[config.mk]
export PLATFORM = asap7
export DESIGN_NAME = min_select_stream_flat
export DESIGN_NICKNAME = d
export VERILOG_FILES = /design/src/rtl/min_select_stream_if.sv /design/src/rtl/min_select_stream.sv /design/src/flat_wrapper.sv
export SDC_FILE = /design/constraint.sdc
export NUM_CORES = 1
export LEC_CHECK = 0
export BUFFER_PORTS_ARGS = -buffer_cell BUFx3_ASAP7_75t_R
export CAP_MARGIN = 20
export CORE_UTILIZATION = 48
export CORNER = WC
export DETAILED_ROUTE_END_ITERATION = 10
export PLACE_DENSITY = 0.77
export SLEW_MARGIN = 20
export SYNTH_ARGS = -nofsm -noshare
export SYNTH_HDL_FRONTEND = slang
export SYNTH_SLANG_ARGS = --single-unit
[constraint.sdc]
# times in ps, capacitances in fF
create_clock -name m_clock -period 430 [get_ports m_clock]
set_input_delay 21.5 -clock m_clock [delete_from_list [all_inputs] [get_ports m_clock]]
set_output_delay 21.5 -clock m_clock [all_outputs]
set_load 1 [all_outputs]
[src/rtl/min_select_stream_if.sv]
// Candidate stream and result bus for the streaming energy minimum selector.
// master = upstream/downstream side, slave = the selector itself.
interface min_select_stream_if #(
    parameter int ENE_W    = 8,
    parameter int PLOT_W   = 8,
    parameter int MAX_CAND = 16
);
    localparam int IDX_W = $clog2(MAX_CAND);
    localparam int CNT_W = $clog2(MAX_CAND + 1);

    logic              in_valid;
    logic              in_ready;
    logic [ENE_W-1:0]  in_ene;
    logic [PLOT_W-1:0] in_plot;
    logic              in_last;
    logic              out_valid;
    logic              out_ready;
    logic [ENE_W-1:0]  out_ene;
    logic [PLOT_W-1:0] out_plot;
    logic [IDX_W-1:0]  out_idx;
    logic [CNT_W-1:0]  out_cnt;
    logic              out_trunc;

    modport master (
        output in_valid, in_ene, in_plot, in_last, out_ready,
        input  in_ready, out_valid, out_ene, out_plot, out_idx, out_cnt, out_trunc
    );

    modport slave (
        input  in_valid, in_ene, in_plot, in_last, out_ready,
        output in_ready, out_valid, out_ene, out_plot, out_idx, out_cnt, out_trunc
    );
endinterface

[src/rtl/min_select_stream.sv]
// Streaming minimum-energy selector: folds a group of (energy, plot) candidates
// into the winner, its position and the group size, handed off over valid/ready.
module min_select_stream #(
    parameter int ENE_W    = 8,
    parameter int PLOT_W   = 8,
    parameter int MAX_CAND = 16,
    parameter int TIE_LAST = 1
) (
    input  logic                m_clock,
    input  logic                p_reset,
    input  logic                clear,
    min_select_stream_if.slave  bus
);
    localparam int IDX_W = $clog2(MAX_CAND);
    localparam int CNT_W = $clog2(MAX_CAND + 1);
    localparam logic [CNT_W-1:0] MAX_CNT = CNT_W'(MAX_CAND);

    typedef enum logic [1:0] {
        ST_IDLE = 2'd0,
        ST_ACC  = 2'd1,
        ST_DONE = 2'd2
    } state_t;

    state_t             state_r, state_s;
    logic [ENE_W-1:0]   best_ene_r, best_ene_s;
    logic [PLOT_W-1:0]  best_plot_r, best_plot_s;
    logic [IDX_W-1:0]   best_idx_r, best_idx_s;
    logic [CNT_W-1:0]   cnt_r, cnt_s;
    logic [CNT_W-1:0]   cnt_inc_s;
    logic               trunc_r, trunc_s;
    logic               out_valid_r, out_valid_s;
    logic               in_ready_s;
    logic               accept_s;

    // Equal energies go to the newcomer only under the later-wins tie rule.
    function automatic logic cand_wins(input logic [ENE_W-1:0] cand_ene,
                                       input logic [ENE_W-1:0] held_ene);
        if (TIE_LAST != 0) begin
            cand_wins = (cand_ene <= held_ene);
        end else begin
            cand_wins = (cand_ene < held_ene);
        end
    endfunction

    // Input readiness: always open while collecting, follows the consumer while a result is held.
    always_comb begin
        in_ready_s = 1'b1;
        case (state_r)
            ST_DONE: in_ready_s = bus.out_ready;
            default: in_ready_s = 1'b1;
        endcase
    end

    assign accept_s = bus.in_valid & in_ready_s;

    // Next-state and winner-tracking logic.
    always_comb begin
        state_s     = state_r;
        best_ene_s  = best_ene_r;
        best_plot_s = best_plot_r;
        best_idx_s  = best_idx_r;
        cnt_s       = cnt_r;
        trunc_s     = trunc_r;
        cnt_inc_s   = cnt_r + CNT_W'(1);
        if (clear) begin
            state_s = ST_IDLE;
        end else begin
            case (state_r)
                ST_IDLE: begin
                    if (accept_s) begin
                        best_ene_s  = bus.in_ene;
                        best_plot_s = bus.in_plot;
                        best_idx_s  = {IDX_W{1'b0}};
                        cnt_s       = CNT_W'(1);
                        trunc_s     = 1'b0;
                        state_s     = bus.in_last ? ST_DONE : ST_ACC;
                    end else begin
                        state_s = ST_IDLE;
                    end
                end
                ST_ACC: begin
                    if (accept_s) begin
                        if (cand_wins(bus.in_ene, best_ene_r)) begin
                            best_ene_s  = bus.in_ene;
                            best_plot_s = bus.in_plot;
                            best_idx_s  = cnt_r[IDX_W-1:0];
                        end else begin
                            best_idx_s  = best_idx_r;
                        end
                        cnt_s = cnt_inc_s;
                        // A full group closes on its own so the next beat opens a fresh one.
                        if (bus.in_last) begin
                            state_s = ST_DONE;
                            trunc_s = 1'b0;
                        end else if (cnt_inc_s == MAX_CNT) begin
                            state_s = ST_DONE;
                            trunc_s = 1'b1;
                        end else begin
                            state_s = ST_ACC;
                        end
                    end else begin
                        state_s = ST_ACC;
                    end
                end
                ST_DONE: begin
                    if (bus.out_ready) begin
                        if (accept_s) begin
                            best_ene_s  = bus.in_ene;
                            best_plot_s = bus.in_plot;
                            best_idx_s  = {IDX_W{1'b0}};
                            cnt_s       = CNT_W'(1);
                            trunc_s     = 1'b0;
                            state_s     = bus.in_last ? ST_DONE : ST_ACC;
                        end else begin
                            state_s = ST_IDLE;
                        end
                    end else begin
                        state_s = ST_DONE;
                    end
                end
                default: state_s = ST_IDLE;
            endcase
        end
        out_valid_s = (state_s == ST_DONE);
    end

    // State and result registers.
    always_ff @(posedge m_clock or posedge p_reset) begin
        if (p_reset) begin
            state_r     <= ST_IDLE;
            best_ene_r  <= {ENE_W{1'b0}};
            best_plot_r <= {PLOT_W{1'b0}};
            best_idx_r  <= {IDX_W{1'b0}};
            cnt_r       <= {CNT_W{1'b0}};
            trunc_r     <= 1'b0;
            out_valid_r <= 1'b0;
        end else begin
            state_r     <= state_s;
            best_ene_r  <= best_ene_s;
            best_plot_r <= best_plot_s;
            best_idx_r  <= best_idx_s;
            cnt_r       <= cnt_s;
            trunc_r     <= trunc_s;
            out_valid_r <= out_valid_s;
        end
    end

    assign bus.in_ready  = in_ready_s;
    assign bus.out_valid = out_valid_r;
    assign bus.out_ene   = best_ene_r;
    assign bus.out_plot  = best_plot_r;
    assign bus.out_idx   = best_idx_r;
    assign bus.out_cnt   = cnt_r;
    assign bus.out_trunc = trunc_r;
endmodule

[src/flat_wrapper.sv]
// flat-port wrapper written by rule: the top's interface ports become plain ports
module min_select_stream_flat 
#(
    parameter int ENE_W    = 8,
    parameter int PLOT_W   = 8,
    parameter int MAX_CAND = 16,
    parameter int TIE_LAST = 1
)
  (m_clock, p_reset, clear, bus_in_valid, bus_in_ene, bus_in_plot, bus_in_last, bus_out_ready, bus_in_ready, bus_out_valid, bus_out_ene, bus_out_plot, bus_out_idx, bus_out_cnt, bus_out_trunc);
  min_select_stream_if #(.ENE_W(ENE_W), .PLOT_W(PLOT_W), .MAX_CAND(MAX_CAND)) bus_i ();
  input  logic m_clock;
  input  logic p_reset;
  input  logic clear;
  input wire logic [$bits(bus_i.in_valid)-1:0] bus_in_valid;
  input wire logic [$bits(bus_i.in_ene)-1:0] bus_in_ene;
  input wire logic [$bits(bus_i.in_plot)-1:0] bus_in_plot;
  input wire logic [$bits(bus_i.in_last)-1:0] bus_in_last;
  input wire logic [$bits(bus_i.out_ready)-1:0] bus_out_ready;
  output wire logic [$bits(bus_i.in_ready)-1:0] bus_in_ready;
  output wire logic [$bits(bus_i.out_valid)-1:0] bus_out_valid;
  output wire logic [$bits(bus_i.out_ene)-1:0] bus_out_ene;
  output wire logic [$bits(bus_i.out_plot)-1:0] bus_out_plot;
  output wire logic [$bits(bus_i.out_idx)-1:0] bus_out_idx;
  output wire logic [$bits(bus_i.out_cnt)-1:0] bus_out_cnt;
  output wire logic [$bits(bus_i.out_trunc)-1:0] bus_out_trunc;
  assign bus_i.in_valid = bus_in_valid;
  assign bus_i.in_ene = bus_in_ene;
  assign bus_i.in_plot = bus_in_plot;
  assign bus_i.in_last = bus_in_last;
  assign bus_i.out_ready = bus_out_ready;
  assign bus_in_ready = bus_i.in_ready;
  assign bus_out_valid = bus_i.out_valid;
  assign bus_out_ene = bus_i.out_ene;
  assign bus_out_plot = bus_i.out_plot;
  assign bus_out_idx = bus_i.out_idx;
  assign bus_out_cnt = bus_i.out_cnt;
  assign bus_out_trunc = bus_i.out_trunc;
  min_select_stream #(.ENE_W(ENE_W), .PLOT_W(PLOT_W), .MAX_CAND(MAX_CAND), .TIE_LAST(TIE_LAST)) u_core (.m_clock(m_clock), .p_reset(p_reset), .clear(clear), .bus(bus_i));
endmodule
### After elaboration in Yosys (flattened, before gate mapping)

Cells that the tools add are included.

| storage, ports and cells | value |
|---|---|
| flip-flop bits (word level) | 29 |
| bits of input ports | 22 |
| output and inout port bits | 28 |
| logic and storage cells | 58 |

| operators by class | value |
|---|---|
| add/subtract/negate cells | 1 |
| magnitude comparators | 1 |
| equal/unequal tests | 8 |
| multiplexer cells | 34 |
| bitwise gates (word level) | 2 |
| reduce and logical (&&, ||, !) cells | 5 |

Operators with widths:

| kind | count |
|---|---|
| 8-bit two-way mux | 8 |
| 8-bit one-hot mux with 3 select lines | 2 |
| 4-bit two-way mux | 4 |
| 5-bit two-way mux | 3 |
| 5-bit one-hot mux with 3 select lines | 1 |
| 2-bit two-way mux | 7 |
| 4-bit one-hot mux with 3 select lines | 1 |
| 5-bit AND reduction | 2 |
| 8-bit <= comparator | 1 |
| 1-bit two-way mux | 6 |
| 2-bit one-hot mux with 3 select lines | 1 |
| 5-bit by 1-bit adder with 5-bit output (second input constant) | 1 |
| 5-bit == test (second input constant) | 1 |
| 2-bit == test (second input constant) | 2 |
| 2-bit by 1-bit inequality test with 1-bit output (second input constant) | 2 |
| 4-bit AND reduction | 1 |
| 3-bit by 2-bit inequality test with 1-bit output (second input constant) | 1 |
| 1-bit one-hot mux with 3 select lines | 1 |
| 3-bit nonzero test | 1 |
| 2-bit by 1-bit == test with 1-bit output (second input constant) | 1 |
| 2-bit logical NOT | 1 |
| 2-bit inequality test (second input constant) | 1 |
| 1-bit AND | 1 |
| 1-bit inverter | 1 |

### Longest topological paths before layout

| depth | value |
|---|---|
| word-level depth | 8 |
| gate-level depth with buffers | 8 |
| gate-level depth less buffers | 5 |

### Worst setup path after synthesis

OpenSTA, ideal clock, no wires.

| timing path | value |
|---|---|
| kind | reg-to-reg |
| start | reg u_core.best_ene_r[4] (netlist: u_core.bus.out_ene[4]) |
| end | reg u_core.best_idx_r[0] (netlist: u_core.bus.out_idx[0]) |
| setup time | 33.0 ps |
| data arrival time | 423.5 ps |
| slack | -26.5 ps |
| cell stages (with the launch flop) | 9 |
| buffers on the path | 3 |
| clock period less this slack | 456.5 ps |
| path through | DFFASRHQNx1 > XNOR2x1 > OR5x1 > AO21x1 > BUFx6f > AOI22x1 > BUFx6f > AO32x1 > BUFx3 |

| on the way | value |
|---|---|
| longest elaborated chain between the ends | 3 |

RTL lines:

| what | line | RTL |
|---|---|---|
| start: declaration | min_select_stream.sv:25 | `logic [ENE_W-1:0] best_ene_r, best_ene_s;` |
| start signal: assignment | min_select_stream.sv:131 | `best_ene_r <= {ENE_W{1'b0}};` |
| start signal: assignment | min_select_stream.sv:139 | `best_ene_r <= best_ene_s;` |
| 8-bit <= comparator | min_select_stream.sv:39 | `cand_wins = (cand_ene <= held_ene);` |
| 2-bit by 1-bit inequality test with 1-bit output (no source line) | -- |  |
| 5-bit AND reduction (no source line) | -- |  |
| end signal: assignment | min_select_stream.sv:133 | `best_idx_r <= {IDX_W{1'b0}};` |
| end signal: assignment | min_select_stream.sv:141 | `best_idx_r <= best_idx_s;` |
| end: declaration | min_select_stream.sv:27 | `logic [IDX_W-1:0] best_idx_r, best_idx_s;` |

Every way passes these cells.
A chain may end at the register's enable or synchronous reset.

### Worst setup path in the final report

| timing path | value |
|---|---|
| start | reg u_core.best_ene_r[7] (netlist: u_core.bus.out_ene[7]) |
| end | reg u_core.best_idx_r[0] (netlist: u_core.bus.out_idx[0]) |

Same word-level chain as after synthesis.

==> qor.yml <==
sta:
  rsz0062_at_grt: "yes"
  period_share_pct: 101
  hold_ws_ps: 3.34
  worst_clock_skew_ps: 7.94
  hold_viol_final: 0
  fin_tns_setup_ps: -7.97
  setup_ws_ps: -2.63
  slew_headroom_pct: 41.4
  worstMarginPinSlew_ps: 188
  fmax_mhz: 2310
  slew_violations: 0
  period_needed_ps: 433
  setup-violations-final: 4
critical_path:
  crit_arrival_ps: 484
  cp_top_family: "compound AO/OA/AOI/OAI gates"
  worst_path_max_delay_cell: "DFFASRHQNx1"
  cp_num_buf_inv: 1
  critPathMaxFanout: 16
  cp-start-kind: "register"
  endpoint_kind: "register"
  cpPeakStageDelay_ps: 117
  timing.critical_path.cells: "XNOR2x1 > OR5x1 > AO21x1 > AOI22x1 > BUFx6f > AO32x1"
  critPathRequiredTime_ps: 481
  crit_type: "register to register"
placed_design:
  place_worst_setup_slack_ps: 8.43
  dp_cells: 302
  place_hpwl_microns: 377
  dpl_cell_area_sq_um: 31.4
  io_buffers: 49
  place_congestion: 0.561
finish:
  finalNetCount: 316
  area_growth_pct: 40.7
  fin_area_sq_um: 34.4
  layout-drive-gt1-share_pct: 46.2
  finalCoreUtilization_pct: 69.3
  stdcell_count: 344
  antennaDiodeCount: 0
worst_hold_path:
  hp-class: "input pin to asynchronous set/reset pin"
clock_tree:
  cts_tree: "built"
  h-tree-depth: 1
  clkSlewWorstSetupHoldPaths_ps: 67
  clk_latency_ps: 76
  cts_root_buf: "BUFx2"
  clock_path_buffers: 2
  cts_buffers: 3
  cts.sink_count: 28
drt:
  wl_m3_microns: 262
  drt_wl_total_microns: 522
  ant_nets: 0
  wl_m2_microns: 182
  wl_per_cell_microns: 1.52
  wl_m4_microns: 44
  drt_iter0_drc: 74
  drcViolationCount: 0
  vias: 2120
  drt_pass1_iterations: 4
  via_per_inst: 6.16
synthesis:
  synth_xor_area_share_pct: 4.17
  synthDistinctLibCells: 27
  netlist_area_sq_um: 24.5
  avgSynthCellArea_sq_um: 0.139
  yosysSeqAreaShare_pct: 43.4
  synth_comb_area_leader: "compound AO/OA/AOI/OAI gates"
  syn_inst: 176
  yosys_warnings: 1
  synth_compound_area_share_pct: 29.2
  synthAdderAreaFrac_pct: 0.536
  yosys.area_share.simple_pct: 11.2
  ys_ff_latch: 28
power_and_ir_drop:
  power.leakage_nw: 354
  vdd_drop_max_uv: 1490
  finalPower_uw: 189
  powerDensity_nw_per_um2: 5470
  p_sw_uw: 63.6
  pwr-share-comb_pct: 49.7
  p_int_uw: 125
  seqPwrFrac_pct: 38.4
  pwr-share-clk_pct: 11.9
  p_sw_share_pct: 33.7
global_routing:
  grt_pass1_vias: 1957
  grt-ovfl-total: 0
  grt_max_degree: 29
  gr-usage-all-layers_pct: 7.66
  grt_pass1_wl_microns: 852
floorplanning:
  rows: 26
  fp.coreArea_sq_um: 49.7
  chipWidth_microns: 9.14
  dieArea_sq_um: 83.6
  die-height_microns: 9.14
  io_pins: 50
  start_util_pct: 49.3
run_status:
  status: "complete, but fails checks"
  violations: "setup timing"
job:
  cap_violations: 0
-- layout make-up --
type	instances	area, sq um
fillers	292	15.2
multi-input cells	98	11.0
flip-flops and latches	28	10.6
repair buffers	101	8.33
well taps	52	1.52
inverters	34	1.50
tie cells	28	1.22
clock buffers	3	0.219
-- kinds of logic after synthesis --
family	count (synthesis)
AND/OR/NAND/NOR	30
adder cells (fa/ha/maj)	1
buffers and inverters	49
other	1
AO/OA/AOI/OAI	61
XOR/XNOR	6
flip-flops	28
-- state kept, by name (all words and copies together), names as in the netlist --
name                  flops
u_core.bus.out_cnt        5
u_core.bus.out_ene        8
u_core.bus.out_idx        4
u_core.bus.out_plot       8
u_core.bus.out_trunc      1
u_core.bus.out_valid      1
u_core.state_r            1
-- path summary, 6_finish.rpt --
| kind | to | slack (ps) | from | depth (start not counted) |
|---|---|---|---|---|
| min reg2reg | u_core.bus.out_idx[3] | 98 | u_core.bus.out_idx[3] | 2 |
| min in group m_clock | u_core.state_r[0] | 6 | bus_in_valid | 5 |
| max in group asynchronous | u_core.bus.out_cnt[1] | 380 | p_reset | 3 |
| max reg2reg | u_core.bus.out_idx[0] | -3 | u_core.bus.out_ene[7] | 6 |
| min | u_core.bus.out_cnt[4] | 3 | p_reset | 3 |
| max | u_core.bus.out_idx[0] | -3 | u_core.bus.out_ene[7] | 6 |
-- cell usage after synthesis --
cell type / instances / area, sq um
AOI22x1: 2 / 0.292
AOI211x1: 1 / 0.175
AND3x1: 6 / 0.525
OR4x1: 3 / 0.306
NAND2x1: 3 / 0.262
AO221x1: 16 / 2.33
XNOR2x1: 4 / 0.700
OR3x1: 3 / 0.262
AND2x2: 7 / 0.612
AO32x1: 5 / 0.583
BUFx2: 9 / 0.656
OAI21x1: 3 / 0.350
BUFx3: 4 / 0.350
BUFx6f: 2 / 0.292
TIEHIx1: 1 / 0.0437
AOI21x1: 3 / 0.350
OR5x1: 2 / 0.233
OA211x2: 1 / 0.117
AO22x1: 1 / 0.131
OA21x2: 19 / 1.94
INVx1: 34 / 1.49
MAJx2: 1 / 0.131
XNOR2x2: 2 / 0.321
AND4x1: 1 / 0.102
AO21x1: 10 / 0.875
NOR2x1: 5 / 0.437
DFFASRHQNx1: 28 / 10.6
-- metal layers --
layer | GRT usage [%] | part of all wire [%] | vias to the layer above
M7 | 0 | 0 | -
M6 | 0 | 0 | 0
M1 | - | - | 809
M4 | 1.82 | 8.4 | 42
M2 | 16.2 | 35 | 1106
M5 | 3.55 | 6.1 | 0
M3 | 15.7 | 50 | 163
-- power groups by stage --
stage | clock, mW | combinational, mW | sequential, mW
2_1_floorplan | 0 | 0.0567 | 0.0748
3_3_place_gp | 0 | 0.0874 | 0.0739
3_5_place_dp | 0 | 0.0873 | 0.0742
4_1_cts | 0.0227 | 0.0922 | 0.0726
5_1_grt | 0.0242 | 0.0981 | 0.0732
6_report | 0.0224 | 0.0937 | 0.0724
-- worst min-delay path, delay by kind of cell --
kind                   cells  cell delay, ps
buffers and inverters      3             120
-- placed cells by master (no fill, tap or decap) --
cell type	instances
AND2x2	7
AND3x1	6
AND4x1	1
AO21x1	10
AO221x1	16
AO22x1	1
AO32x1	5
AOI211x1	1
AOI21x1	3
AOI22x1	2
BUFx2	50
BUFx3	51
BUFx6f	3
DFFASRHQNx1	28
INVx1	33
INVx2	1
MAJx2	1
NAND2x1	3
NOR2x1	5
OA211x2	1
OA21x2	19
OAI21x1	3
OR3x1	3
OR4x1	3
OR5x1	2
TIEHIx1	28
XNOR2x1	4
XNOR2x2	2
-- timing repair --
action,4_1_cts,5_1_grt
setup buffers,0,2
hold endpoints to repair,47,0
pin swaps,2,2
hold buffers,37,0
gates resized for setup,0,1
setup endpoints to repair,4,20
No activity file was read; power rests on OpenSTA's default activity.
